$ cat config.mk
export PLATFORM = ihp-sg13g2
export DESIGN_NAME = mc_ctrl_flat
export DESIGN_NICKNAME = d
export VERILOG_FILES = /design/src/rtl/mc_ctrl_if.sv /design/src/rtl/mc_ctrl.sv /design/src/flat_wrapper.sv
export SDC_FILE = /design/constraint.sdc
export NUM_CORES = 1
export LEC_CHECK = 0
export ABC_AREA = 1
export BUFFER_PORTS_ARGS = -buffer_cell sg13g2_buf_2
export CAP_MARGIN = 30
export CELL_PAD_IN_SITES_DETAIL_PLACEMENT = 1
export CELL_PAD_IN_SITES_GLOBAL_PLACEMENT = 2
export CORE_MARGIN = 20
export CORE_UTILIZATION = 18
export DETAILED_ROUTE_END_ITERATION = 10
export PLACE_DENSITY_LB_ADDON = 0.1
export SYNTH_ARGS = -nofsm -noshare
export SYNTH_HDL_FRONTEND = slang
export SYNTH_SLANG_ARGS = --single-unit
$ cat constraint.sdc
create_clock -name clk -period 1.1 [get_ports clk]
set_input_delay 0.165 -clock clk [delete_from_list [all_inputs] [get_ports clk]]
set_output_delay 0.165 -clock clk [all_outputs]
set_load 0.02 [all_outputs]
$ cat src/rtl/mc_ctrl_if.sv
// Control bus between the multicycle controller and its datapath.
// master: the controller (reads instruction fields and status, drives strobes).
// slave: the datapath side (drives instruction fields and status, reads strobes).
interface mc_ctrl_if #(
    parameter int unsigned INSTRET_W = 32
);
    logic [6:0]           opcode;
    logic [2:0]           funct3;
    logic                 funct7_5;
    logic                 zero;
    logic                 mem_ready;
    logic                 pc_write;
    logic                 pc_src;
    logic                 ir_write;
    logic                 i_or_d;
    logic                 mem_read;
    logic                 mem_write;
    logic                 alu_out_we;
    logic                 reg_write;
    logic                 mem_to_reg;
    logic                 alu_src;
    logic [3:0]           ALUCtl;
    logic [2:0]           state;
    logic                 illegal;
    logic [INSTRET_W-1:0] instret;

    modport master (
        input  opcode, funct3, funct7_5, zero, mem_ready,
        output pc_write, pc_src, ir_write, i_or_d, mem_read, mem_write, alu_out_we,
        output reg_write, mem_to_reg, alu_src, ALUCtl, state, illegal, instret
    );

    modport slave (
        output opcode, funct3, funct7_5, zero, mem_ready,
        input  pc_write, pc_src, ir_write, i_or_d, mem_read, mem_write, alu_out_we,
        input  reg_write, mem_to_reg, alu_src, ALUCtl, state, illegal, instret
    );
endinterface

$ cat src/rtl/mc_ctrl.sv
// Multicycle RV32-subset controller: FETCH/DECODE/EXEC/MEM/WB plus a sticky TRAP.
// Optional retired-instruction counter enabled by defining MC_CTRL_INSTRET_EN;
// otherwise instret reads as zero and no counter is built.
module mc_ctrl #(
    parameter int unsigned INSTRET_W = 32
) (
    input  logic      clk,
    input  logic      rst,
    mc_ctrl_if.master bus
);
    localparam logic [2:0] StFetch  = 3'd0;
    localparam logic [2:0] StDecode = 3'd1;
    localparam logic [2:0] StExec   = 3'd2;
    localparam logic [2:0] StMem    = 3'd3;
    localparam logic [2:0] StWb     = 3'd4;
    localparam logic [2:0] StTrap   = 3'd5;

    localparam logic [2:0] KindIll = 3'd0;
    localparam logic [2:0] KindR   = 3'd1;
    localparam logic [2:0] KindI   = 3'd2;
    localparam logic [2:0] KindLw  = 3'd3;
    localparam logic [2:0] KindSw  = 3'd4;
    localparam logic [2:0] KindBeq = 3'd5;

    localparam logic [3:0] AluAnd = 4'b0000;
    localparam logic [3:0] AluOr  = 4'b0001;
    localparam logic [3:0] AluAdd = 4'b0010;
    localparam logic [3:0] AluSub = 4'b0110;

    logic [2:0] state_q, state_d;
    logic [2:0] kind;
    logic [3:0] alu_op;
    logic       retire;

    // Classify the instruction held in the IR and pick its ALU operation.
    always_comb begin
        kind   = KindIll;
        alu_op = AluAdd;
        case (bus.opcode)
            7'b0110011: begin
                case (bus.funct3)
                    3'b000:  begin kind = KindR; alu_op = bus.funct7_5 ? AluSub : AluAdd; end
                    3'b111:  begin kind = KindR; alu_op = AluAnd; end
                    3'b110:  begin kind = KindR; alu_op = AluOr;  end
                    default: ;
                endcase
            end
            7'b0010011: begin
                case (bus.funct3)
                    3'b000:  begin kind = KindI; alu_op = AluAdd; end
                    3'b111:  begin kind = KindI; alu_op = AluAnd; end
                    3'b110:  begin kind = KindI; alu_op = AluOr;  end
                    default: ;
                endcase
            end
            7'b0000011: if (bus.funct3 == 3'b010) kind = KindLw;
            7'b0100011: if (bus.funct3 == 3'b010) kind = KindSw;
            7'b1100011: if (bus.funct3 == 3'b000) kind = KindBeq;
            default: ;
        endcase
    end

    // Next state and datapath strobes; everything held low while reset is asserted.
    always_comb begin
        state_d        = state_q;
        retire         = 1'b0;
        bus.pc_write   = 1'b0;
        bus.pc_src     = 1'b0;
        bus.ir_write   = 1'b0;
        bus.i_or_d     = 1'b0;
        bus.mem_read   = 1'b0;
        bus.mem_write  = 1'b0;
        bus.alu_out_we = 1'b0;
        bus.reg_write  = 1'b0;
        bus.mem_to_reg = 1'b0;
        bus.alu_src    = 1'b0;
        bus.ALUCtl     = AluAnd;
        bus.illegal    = 1'b0;
        if (!rst) begin
            case (state_q)
                StFetch: begin
                    bus.mem_read = 1'b1;
                    if (bus.mem_ready) begin
                        bus.ir_write = 1'b1;
                        bus.pc_write = 1'b1;
                        state_d      = StDecode;
                    end
                end
                StDecode: state_d = (kind == KindIll) ? StTrap : StExec;
                StExec: begin
                    bus.ALUCtl = alu_op;
                    case (kind)
                        KindR, KindI: begin
                            bus.alu_out_we = 1'b1;
                            bus.alu_src    = (kind == KindI);
                            state_d        = StWb;
                        end
                        KindLw, KindSw: begin
                            bus.alu_out_we = 1'b1;
                            bus.alu_src    = 1'b1;
                            bus.ALUCtl     = AluAdd;
                            state_d        = StMem;
                        end
                        KindBeq: begin
                            bus.ALUCtl   = AluSub;
                            bus.pc_write = bus.zero;
                            bus.pc_src   = bus.zero;
                            retire       = 1'b1;
                            state_d      = StFetch;
                        end
                        // IR is stable past DECODE, so this is only reachable on a glitch.
                        default: begin
                            bus.ALUCtl = AluAnd;
                            state_d    = StTrap;
                        end
                    endcase
                end
                StMem: begin
                    bus.i_or_d    = 1'b1;
                    bus.mem_read  = (kind == KindLw);
                    bus.mem_write = (kind == KindSw);
                    if (bus.mem_ready) begin
                        if (kind == KindLw) begin
                            state_d = StWb;
                        end else begin
                            retire  = 1'b1;
                            state_d = StFetch;
                        end
                    end
                end
                StWb: begin
                    bus.reg_write  = 1'b1;
                    bus.mem_to_reg = (kind == KindLw);
                    retire         = 1'b1;
                    state_d        = StFetch;
                end
                StTrap:  bus.illegal = 1'b1;
                default: state_d = StFetch;
            endcase
        end
    end

    // State register; reset returns to FETCH without waiting for a clock.
    always_ff @(posedge clk or posedge rst) begin
        if (rst) state_q <= StFetch;
        else     state_q <= state_d;
    end

    assign bus.state = state_q;

`ifdef MC_CTRL_INSTRET_EN
    logic [INSTRET_W-1:0] instret_q;

    // Retired-instruction counter, wraps naturally at all-ones.
    always_ff @(posedge clk or posedge rst) begin
        if (rst)         instret_q <= '0;
        else if (retire) instret_q <= instret_q + {{(INSTRET_W-1){1'b0}}, 1'b1};
    end

    assign bus.instret = instret_q;
`else
    logic unused_retire;
    assign unused_retire = retire;
    assign bus.instret   = {INSTRET_W{1'b0}};
`endif
endmodule

$ cat src/flat_wrapper.sv
// flat-port wrapper written by rule: the top's interface ports become plain ports
module mc_ctrl_flat 
#(
    parameter int unsigned INSTRET_W = 32
)
  (clk, rst, bus_opcode, bus_funct3, bus_funct7_5, bus_zero, bus_mem_ready, bus_pc_write, bus_pc_src, bus_ir_write, bus_i_or_d, bus_mem_read, bus_mem_write, bus_alu_out_we, bus_reg_write, bus_mem_to_reg, bus_alu_src, bus_ALUCtl, bus_state, bus_illegal, bus_instret);
  mc_ctrl_if #(.INSTRET_W(INSTRET_W)) bus_i ();
  input  logic clk;
  input  logic rst;
  input wire logic [$bits(bus_i.opcode)-1:0] bus_opcode;
  input wire logic [$bits(bus_i.funct3)-1:0] bus_funct3;
  input wire logic [$bits(bus_i.funct7_5)-1:0] bus_funct7_5;
  input wire logic [$bits(bus_i.zero)-1:0] bus_zero;
  input wire logic [$bits(bus_i.mem_ready)-1:0] bus_mem_ready;
  output wire logic [$bits(bus_i.pc_write)-1:0] bus_pc_write;
  output wire logic [$bits(bus_i.pc_src)-1:0] bus_pc_src;
  output wire logic [$bits(bus_i.ir_write)-1:0] bus_ir_write;
  output wire logic [$bits(bus_i.i_or_d)-1:0] bus_i_or_d;
  output wire logic [$bits(bus_i.mem_read)-1:0] bus_mem_read;
  output wire logic [$bits(bus_i.mem_write)-1:0] bus_mem_write;
  output wire logic [$bits(bus_i.alu_out_we)-1:0] bus_alu_out_we;
  output wire logic [$bits(bus_i.reg_write)-1:0] bus_reg_write;
  output wire logic [$bits(bus_i.mem_to_reg)-1:0] bus_mem_to_reg;
  output wire logic [$bits(bus_i.alu_src)-1:0] bus_alu_src;
  output wire logic [$bits(bus_i.ALUCtl)-1:0] bus_ALUCtl;
  output wire logic [$bits(bus_i.state)-1:0] bus_state;
  output wire logic [$bits(bus_i.illegal)-1:0] bus_illegal;
  output wire logic [$bits(bus_i.instret)-1:0] bus_instret;
  assign bus_i.opcode = bus_opcode;
  assign bus_i.funct3 = bus_funct3;
  assign bus_i.funct7_5 = bus_funct7_5;
  assign bus_i.zero = bus_zero;
  assign bus_i.mem_ready = bus_mem_ready;
  assign bus_pc_write = bus_i.pc_write;
  assign bus_pc_src = bus_i.pc_src;
  assign bus_ir_write = bus_i.ir_write;
  assign bus_i_or_d = bus_i.i_or_d;
  assign bus_mem_read = bus_i.mem_read;
  assign bus_mem_write = bus_i.mem_write;
  assign bus_alu_out_we = bus_i.alu_out_we;
  assign bus_reg_write = bus_i.reg_write;
  assign bus_mem_to_reg = bus_i.mem_to_reg;
  assign bus_alu_src = bus_i.alu_src;
  assign bus_ALUCtl = bus_i.ALUCtl;
  assign bus_state = bus_i.state;
  assign bus_illegal = bus_i.illegal;
  assign bus_instret = bus_i.instret;
  mc_ctrl #(.INSTRET_W(INSTRET_W)) u_core (.clk(clk), .rst(rst), .bus(bus_i));
endmodule
==> flow_metrics.py, run 1 <==
metrics = {
    "clocking": {
        "cts.clk_slew.worst_paths_ns": 0.03,
        "cts_tree": "built",
        "cts_root_buf": "buf_4",
        "cts_buffer_depth": 2,
        "h-tree-depth": 1,
        "cts_buffers": 3,
        "clock_latency_ns": 0.15,
        "ctsHoldBuffers": 0,
        "clkSinkCount": 3,
    },
    "critical_path": {
        "reg2reg_depth": 9,
        "critPathLaunchType": "flip-flop",
        "critical_path.slowest_cell": "dfrbpq_2",
        "crit_buf_inv": 5,
        "cp-startpoint": "u_core.bus.state[1]$_DFFE_PP0P_",
        "setup.worst_path.end": "bus_alu_src",
        "path_delay_family": "buffers and inverters",
        "arrival_ns": 0.95,
        "path_cells": "inv_4 > nor3_2 > inv_2 > nor2_2 > buf_2 > inv_4 > nor3_2 > buf_2",
        "required_ns": 0.94,
        "worst-setup-path-type": "reg -> out",
        "worst_r2r_startpoint": "u_core.bus.state[0]$_DFFE_PP0P_",
        "reg2reg_slack_ns": 0.08,
        "cp.depth": 8,
        "crit_path_end_kind": "primary output",
        "cp_slowest_stage_delay_ns": 0.20,
        "cp_max_fo": 5,
        "r2r_end": "u_core.bus.state[2]$_DFFE_PP0P_",
    },
    "die": {
        "die_w_um": 120,
        "num_tap_cells": 0,
        "dieArea_um2": 14400,
        "rows": 20,
        "core_area_um2": 6020,
        "start_util_pct": 19.2,
        "io_pins": 65,
        "die_y_um": 120,
    },
    "sta": {
        "drv_fanout": 0,
        "setup_viol_count_final": 3,
        "rsz0062_at_grt": "true",
        "worst_slack_ns": -0.0181,
        "finalCritPeriodShare_pct": 102,
        "finalMaxSlewViolations": 0,
        "fin_skew_ns": 0.000113,
        "finalCriticalPeriod_ns": 1.12,
        "fin_tns_setup_ns": -0.0287,
        "relSlewSlack_pct": 93.8,
        "fmax_mhz": 894,
        "worst_pin_slew_ns": 0.156,
        "hold_violations": 0,
    },
    "global_routing": {
        "antenna_found_initial": 0,
        "track_usage_pct": 3.80,
        "grt_max_degree": 8,
        "grt_pass1_wl_um": 6070,
        "grt_pass1_vias": 933,
        "grt_overflow": 0,
    },
    "final_layout": {
        "postLayoutCoreUtil_pct": 30.3,
        "drive_above_1_share_pct": 41.6,
        "nFillCells": 504,
        "final_area_um2": 1830,
        "multi_input_area_um2": 675,
        "diodes": 0,
        "nets": 201,
        "seq_area_um2": 152,
        "synthToLayoutAreaGrowth_pct": 57.7,
        "largest_register_ffs": 3,
    },
    "logic_synthesis": {
        "synth_common_cells": "buf_1 (33), inv_1 (14), nand2_1 (12)",
        "ys_types": 23,
        "synthFlopType": "dfrbpq_1",
        "yosys_warnings": 1,
        "synthTopCellsByArea": "buf_1 (21%), dfrbpq_1 (13%), nand2_1 (7.5%), nor2_1 (6.9%), inv_1 (6.6%)",
        "netlist_instances": 123,
        "netlist.area_leader.share_pct": 20.7,
        "ys_seq_elements": 3,
        "yosysMostFrequentCell": "buf_1",
        "synth_top_area_cell": "buf_1",
        "synth_seq_area_share_pct": 12.7,
        "synth_area_um2": 1160,
        "syn_area_per_cell_um2": 9.41,
    },
    "place": {
        "place_area_um2": 1510,
        "hpwlAfterDp_um": 3550,
        "port_buffers": 31,
        "dpl_worst_slack_ns": 0.0264,
        "globalplace.congestion": 0.534,
    },
    "pwr": {
        "ir_drop_uv": 4030,
        "totalPowerFinal_w": 0.00108,
        "p_leak_nw": 251,
        "power.density_nw_per_um2": 592,
    },
    "drt": {
        "drt_iter0_markers": 9,
        "routed_wl_um": 4120,
        "wl_metal3_um": 1990,
        "drtAntennaViolNets": 0,
        "num_vias": 822,
        "first_pass_iters": 4,
        "via_per_inst": 4.44,
        "drt-metal2-wl_um": 2110,
        "post-route-drc-count": 0,
        "wl_metal4_um": 21,
        "wire_per_inst_um": 22.3,
    },
    "job": {
        "cap_violations": 0,
    },
    "worst_hold_path": {
        "hp-start": "bus_mem_ready",
        "hold_class": "in -> reg",
    },
    "status": {
        "violations": "setup timing",
        "status": "finished with violations",
    },
}
==> area by class of cell <==
cell class | instances | area share [%]
timing repair buffer | 59 | 30.2
multi-input combinational | 64 | 37.0
inverter | 22 | 8.65
sequential | 3 | 8.35
tie | 33 | 13.1
clock buffer | 3 | 2.39
clock inverter | 1 | 0.298
==> cells by family (layout without fill, tap and decap cells) <==
family | Yosys count | in the layout | share of synthesized area [%]
buf+inv | 55 | 85 | 33.2
simple gates | 55 | 55 | 45.5
flops | 3 | 3 | 12.7
other cells | 1 | 33 | 0.627
compound gates | 9 | 9 | 7.99
==> per-stage QoR <==
stage	hold slack [ns]	std cells
finish	0.326	185
global route	0.349	185
CTS	0.337	172
detailed placement	0.413	163
global placement	0.407	163
floorplan	0.359	155
==> how the worst min path moves through the flow <==
stage | to | slack [ns] | depth (start not counted)
2_1_floorplan | u_core.bus.state[0]$_DFFE_PP0P_ | 0.36 | 1
3_3_place_gp | u_core.bus.state[2]$_DFFE_PP0P_ | 0.41 | 2
3_5_place_dp | u_core.bus.state[2]$_DFFE_PP0P_ | 0.41 | 2
4_1_cts | u_core.bus.state[1]$_DFFE_PP0P_ | 0.34 | 5
5_1_grt | u_core.bus.state[1]$_DFFE_PP0P_ | 0.35 | 5
6_report | u_core.bus.state[1]$_DFFE_PP0P_ | 0.33 | 5
==> worst reg2reg max path, stage by stage, from the launching register on <==
cell      delay (ns)
dfrbpq_2        0.20
buf_1           0.10
inv_1           0.04
nand3_1         0.06
buf_1           0.10
a21oi_2         0.06
nor2_2          0.12
nand2_1         0.11
nor2b_2         0.06
a21oi_2         0.05
==> cell usage in the layout, fill, tap and decap left out, types with 2 or more instances in the layout <==
cell / Yosys / routed
a21oi_1: 6 / 3
a21oi_2: 2 / 5
buf_1: 33 / 23
buf_2: 0 / 32
buf_4: 0 / 3
buf_8: 0 / 4
dfrbpq_2: 0 / 3
inv_1: 14 / 12
inv_2: 5 / 6
inv_4: 3 / 5
nand2_1: 12 / 11
nand2_2: 4 / 5
nand3_1: 7 / 7
nand4_1: 5 / 5
nor2_1: 11 / 9
nor2_2: 3 / 5
nor2b_2: 2 / 2
nor3_2: 4 / 5
nor4_2: 0 / 2
tielo: 1 / 33
==> metal layers <==
layer   vias to the layer above  share of wire [%]  track usage, %
Metal5                        -                  0               0
Metal2                      371                 51            9.07
Metal3                        4                 48            6.45
Metal1                      447                  -               -
Metal4                        0               0.51               0
==> report_power, final <==
group          switching (W)  total, W  internal, W
Sequential         0.0000497  0.000286     0.000236
Clock              0.0000363  0.000138     0.000102
Combinational       0.000390  0.000657     0.000267
Total               0.000476   0.00108     0.000605
==> what timing repair did <==
action | CTS | global route
setup buffers | 5 | 13
pin swaps | 3 | 16
gates resized for setup | 9 | 15
setup endpoints to repair | 10 | 14
No activity file was read; power rests on OpenSTA's default activity.
==> run 2: changes to the inputs <==
==> constraint.sdc (replaced) <==
create_clock -name clk -period 1.1 [get_ports clk]
set_input_delay 0.22 -clock clk [delete_from_list [all_inputs] [get_ports clk]]
set_output_delay 0.22 -clock clk [all_outputs]
set_load 0.02 [all_outputs]
==> flow_metrics.py, run 2 (synthesis results as in run 1) <==
metrics = {
    "worst_hold_path": {
        "hold_class": "in -> reg",
        "hold_end": "u_core.bus.state[1]$_DFFE_PP0P_",
        "hp-start": "bus_mem_ready",
        "whs_path_depth": 5,
    },
    "final_layout": {
        "drive_above_1_share_pct": 42.0,
        "nets": 223,
        "final_common_cell": "buf_1",
        "seq_area_um2": 152,
        "postLayoutCoreUtil_pct": 36.2,
        "multi_input_area_um2": 706,
        "final_cell_mix": "buf_1 (44), tielo (33), buf_2 (27)",
        "largest_register_ffs": 3,
        "diodes": 0,
        "synthToLayoutAreaGrowth_pct": 88.6,
        "nFillCells": 505,
        "finalNonFillerCells": 207,
    },
    "die": {
        "dieArea_um2": 14400,
        "num_tap_cells": 0,
        "io_pins": 65,
        "die_y_um": 120,
        "rows": 20,
        "die_w_um": 120,
        "start_util_pct": 19.2,
        "core_area_um2": 6020,
    },
    "pwr": {
        "clkPwrFrac_pct": 11.6,
        "cellInternalPower_w": 0.000671,
        "ir_drop_uv": 2090,
        "p_sw_share_pct": 43.1,
        "power.density_nw_per_um2": 541,
        "seqPwrFrac_pct": 23.4,
        "power_switching_w": 0.000508,
        "pwr-share-comb_pct": 65.0,
        "p_leak_nw": 229,
    },
    "critical_path": {
        "worst_r2r_startpoint": "u_core.bus.state[2]$_DFFE_PP0P_",
        "worst-setup-path-type": "reg -> out",
        "required_ns": 0.88,
        "reg2reg_slack_ns": -0.03,
        "arrival_ns": 0.97,
        "critPathLaunchType": "flip-flop",
        "reg2reg_depth": 11,
        "cp_max_fo": 4,
        "crit_path_end_kind": "primary output",
        "r2r_end": "u_core.bus.state[2]$_DFFE_PP0P_",
    },
    "sta": {
        "relSlewSlack_pct": 94.2,
        "hold_violations": 0,
        "setup_viol_count_final": 12,
        "worst_pin_slew_ns": 0.146,
        "fmax_mhz": 839,
        "finalCriticalPeriod_ns": 1.19,
        "finalCritPeriodShare_pct": 108,
        "fin_skew_ns": 0.00168,
        "worst_slack_ns": -0.0921,
        "finalMaxSlewViolations": 0,
        "rsz0062_at_grt": "true",
        "drv_fanout": 0,
    },
    "clocking": {
        "cts_root_buf": "buf_4",
        "cts_buffers": 3,
        "cts_buffer_depth": 2,
        "ctsHoldBuffers": 0,
        "cts.clk_slew.worst_paths_ns": 0.03,
        "clkSinkCount": 3,
        "cts_tree": "built",
        "h-tree-depth": 1,
        "clock_latency_ns": 0.15,
    },
    "status": {
        "status": "finished with violations",
        "violations": "setup timing",
    },
    "drt": {
        "via_per_inst": 4.14,
        "num_vias": 857,
        "wire_per_inst_um": 21.7,
        "first_pass_iters": 4,
        "post-route-drc-count": 0,
        "routed_wl_um": 4500,
        "drt_iter0_markers": 31,
        "drtAntennaViolNets": 0,
    },
    "global_routing": {
        "grt_max_degree": 6,
        "grt_pass1_wl_um": 6660,
        "track_usage_pct": 4.35,
        "grt_overflow": 0,
        "antenna_found_initial": 0,
        "grt_pass1_vias": 986,
    },
    "place": {
        "hpwlAfterDp_um": 3830,
        "dp.cells": 184,
        "port_buffers": 31,
        "globalplace.congestion": 0.544,
    },
    "job": {
        "cap_violations": 0,
    },
}
## run 2: cell types whose count changed in the layout (fill, tap and decap cells not counted), sizes merged
cell,delta
buf,+22
## run 2: area by class of cell
type / count / share of cell area [%]
repair buffers: 81 / 39.7
multi-input cells: 64 / 32.3
tie cells: 33 / 11.0
inverters: 22 / 7.81
flip-flops and latches: 3 / 6.98
clock buffers: 3 / 2.00
clock inverters: 1 / 0.249
## run 2: power groups by stage
stage	sequential [W]	combinational, W	clock [W]
final	0.000276	0.000767	0.000137
after global routing	0.000282	0.000840	0.000145
after CTS	0.000268	0.000702	0.000138
after detailed placement	0.000267	0.000608	0
after global placement	0.000266	0.000603	0
after floorplan	0.000309	0.000327	0
## run 2: repair_timing
action / 4_1_cts / 5_1_grt
endpoints found under the setup margin: 11 / 15
resized for setup: 32 / 14
pin swaps: 17 / 17
setup buffers: 19 / 10
## run 2: worst max-delay path by stage
stage / start / end / slack [ns]
after global placement: bus_opcode[6] / bus_ALUCtl[1] / -0.08
after floorplan: u_core.bus.state[1]$_DFFE_PP0P_ / bus_ALUCtl[0] / -0.0007
final: u_core.bus.state[2]$_DFFE_PP0P_ / bus_mem_read / -0.09
after global routing: u_core.bus.state[1]$_DFFE_PP0P_ / bus_pc_write / -0.22
after CTS: u_core.bus.state[1]$_DFFE_PP0P_ / bus_pc_write / -0.13
after detailed placement: bus_funct3[2] / bus_ALUCtl[1] / -0.07
## run 2: stage by stage
step | setup slack, ns | hold slack [ns] | setup TNS, ns | total power [W] | area [µm²]
4_1_cts | -0.131 | 0.394 | -1.18 | 0.00111 | 2140
6_report | -0.0921 | 0.382 | -0.639 | 0.00118 | 2180
5_1_grt | -0.218 | 0.408 | -1.70 | 0.00127 | 2180
3_5_place_dp | -0.0750 | 0.429 | -0.594 | 0.000875 | 1670
2_1_floorplan | -0.000739 | 0.386 | -0.000739 | 0.000636 | 1400
3_3_place_gp | -0.0795 | 0.437 | -0.510 | 0.000870 | 1670
## run 2: layer usage
layer   track usage [%]  up-vias  wire length, µm
Metal5                0        -                0
Metal4                0        0               14
Metal3             6.98        4             2050
Metal2             10.9      361             2440
Metal1                -      492                -
## run 2: worst max-delay path, stage by stage, from the launching register on
cell	delay, ns
dfrbpq_2	0.20
inv_4	0.03
nand3_1	0.14
inv_1	0.07
nand4_1	0.16
a21oi_1	0.11
buf_2	0.12
==> run 3: changes to the inputs <==
--- a/config.mk
+++ b/config.mk
@@ -13,6 +13,7 @@
 export CORE_MARGIN = 20
 export CORE_UTILIZATION = 18
 export DETAILED_ROUTE_END_ITERATION = 10
+export MAX_ROUTING_LAYER = Metal4
 export PLACE_DENSITY_LB_ADDON = 0.1
 export SYNTH_ARGS = -nofsm -noshare
 export SYNTH_HDL_FRONTEND = slang
==> constraint.sdc (replaced) <==
create_clock -name clk -period 1.1 [get_ports clk]
set_input_delay 0.22 -clock clk [delete_from_list [all_inputs] [get_ports clk]]
set_output_delay 0.22 -clock clk [all_outputs]
set_load 0.01 [all_outputs]
==> flow_metrics.py, run 3 (synthesis results as in run 1) <==
metrics = {
    "clocking": {
        "cts_buffer_depth": 2,
        "h-tree-depth": 1,
        "clkSinkCount": 3,
        "cts_buffers": 3,
        "clock_latency_ns": 0.15,
        "cts.clk_slew.worst_paths_ns": 0.03,
        "cts_root_buf": "buf_4",
        "cts_tree": "built",
    },
    "drt": {
        "via_per_inst": 4.20,
        "routed_wl_um": 4290,
        "first_pass_iters": 2,
        "num_vias": 828,
        "drt_iter0_markers": 22,
        "drtAntennaViolNets": 0,
        "wire_per_inst_um": 21.8,
        "post-route-drc-count": 0,
    },
    "pwr": {
        "p_leak_nw": 243,
        "ir_drop_uv": 5420,
        "power.density_nw_per_um2": 540,
        "totalPowerFinal_w": 0.00110,
    },
    "final_layout": {
        "nets": 213,
        "largest_register_ffs": 3,
        "finalNonFillerCells": 197,
        "synthToLayoutAreaGrowth_pct": 76.5,
        "final_cell_mix": "tielo (33), buf_2 (33), buf_1 (31)",
        "postLayoutCoreUtil_pct": 33.9,
        "final_area_um2": 2040,
        "drive_above_1_share_pct": 42.1,
        "diodes": 0,
    },
    "sta": {
        "hold_violations": 0,
        "finalCritPeriodShare_pct": 105,
        "finalCriticalPeriod_ns": 1.15,
        "fin_skew_ns": 0.000539,
        "setup_viol_count_final": 6,
        "rsz0062_at_grt": "true",
        "worst_pin_slew_ns": 0.142,
        "worst_slack_ns": -0.0506,
        "fin_tns_setup_ns": -0.133,
        "finalMaxSlewViolations": 0,
        "fmax_mhz": 869,
        "drv_fanout": 0,
        "relSlewSlack_pct": 94.3,
    },
    "global_routing": {
        "track_usage_pct": 5.56,
        "grt_pass1_wl_um": 6390,
        "grt_max_degree": 8,
        "grt_overflow": 0,
        "antenna_found_initial": 0,
        "grt_pass1_vias": 978,
    },
    "die": {
        "die_y_um": 120,
        "start_util_pct": 19.2,
        "rows": 20,
        "dieArea_um2": 14400,
        "die_w_um": 120,
        "io_pins": 65,
        "num_tap_cells": 0,
        "core_area_um2": 6020,
    },
    "status": {
        "violations": "setup timing",
        "status": "finished with violations",
    },
    "critical_path": {
        "worst-setup-path-type": "reg -> out",
        "worst_r2r_startpoint": "u_core.bus.state[2]$_DFFE_PP0P_",
        "crit_path_end_kind": "primary output",
        "cp-startpoint": "u_core.bus.state[1]$_DFFE_PP0P_",
        "cp_max_fo": 5,
        "required_ns": 0.88,
        "arrival_ns": 0.93,
        "critPathLaunchType": "flip-flop",
    },
    "place": {
        "port_buffers": 31,
        "dp.cells": 177,
        "place_area_um2": 1610,
        "hpwlAfterDp_um": 3710,
        "globalplace.congestion": 0.667,
    },
    "job": {
        "cap_violations": 0,
    },
    "worst_hold_path": {
        "hp-start": "bus_mem_ready",
        "hold_class": "in -> reg",
    },
}
## run 3: report_power, final
group	switching, W	internal [W]
logic	0.000346	0.000334
registers	0.0000454	0.000236
clock network	0.0000401	0.000102
## run 3: repair_timing
action                                  CTS  global route
pin swaps                                10            11
cloned                                    0             0
endpoints found under the setup margin   11            13
resized for setup                        23            16
setup buffers                            14             3
hold buffers                              0             0
## run 3: worst paths after layout
path,to,slack (ns),cells after the start
setup / recovery,bus_alu_src,-0.05,8
hold reg to reg,u_core.bus.state[1]$_DFFE_PP0P_,0.43,3
min in group asynchronous,u_core.bus.state[0]$_DFFE_PP0P_,0.49,3
setup reg to reg,u_core.bus.state[0]$_DFFE_PP0P_,0.10,9
hold / removal,u_core.bus.state[1]$_DFFE_PP0P_,0.39,5
max in group asynchronous,u_core.bus.state[2]$_DFFE_PP0P_,0.59,3
## run 3: area by class of cell
class                   instances  area, µm²
inverters                      22        180
repair buffers                 71        755
clock buffers                   3       43.5
multi-input cells              64        668
tie cells                      33        240
fillers                       489       3980
clock inverters                 1       5.44
flip-flops and latches          3        152
## run 3: worst max-delay path, stage by stage (launching register included)
cell and delay [ns]:
dfrbpq_2 0.21, inv_4 0.04, nor3_2 0.09, inv_2 0.05
nor2_2 0.06, buf_2 0.09, inv_4 0.04, nor3_2 0.09
buf_2 0.11
## run 3: routing by layer
metal   track usage, %  routed length (µm)  vias up
Metal5               -                   0        -
Metal1               -                   -      471
Metal4               0                   0        0
Metal3            6.38                1950        0
Metal2            10.0                2340      357
## run 3: stage by stage
step / hold slack, ns / setup WS [ns]
6_report: 0.386 / -0.0506
3_3_place_gp: 0.392 / -0.0739
5_1_grt: 0.416 / -0.0947
2_1_floorplan: 0.349 / 0.138
3_5_place_dp: 0.397 / -0.0739
4_1_cts: 0.392 / -0.0313
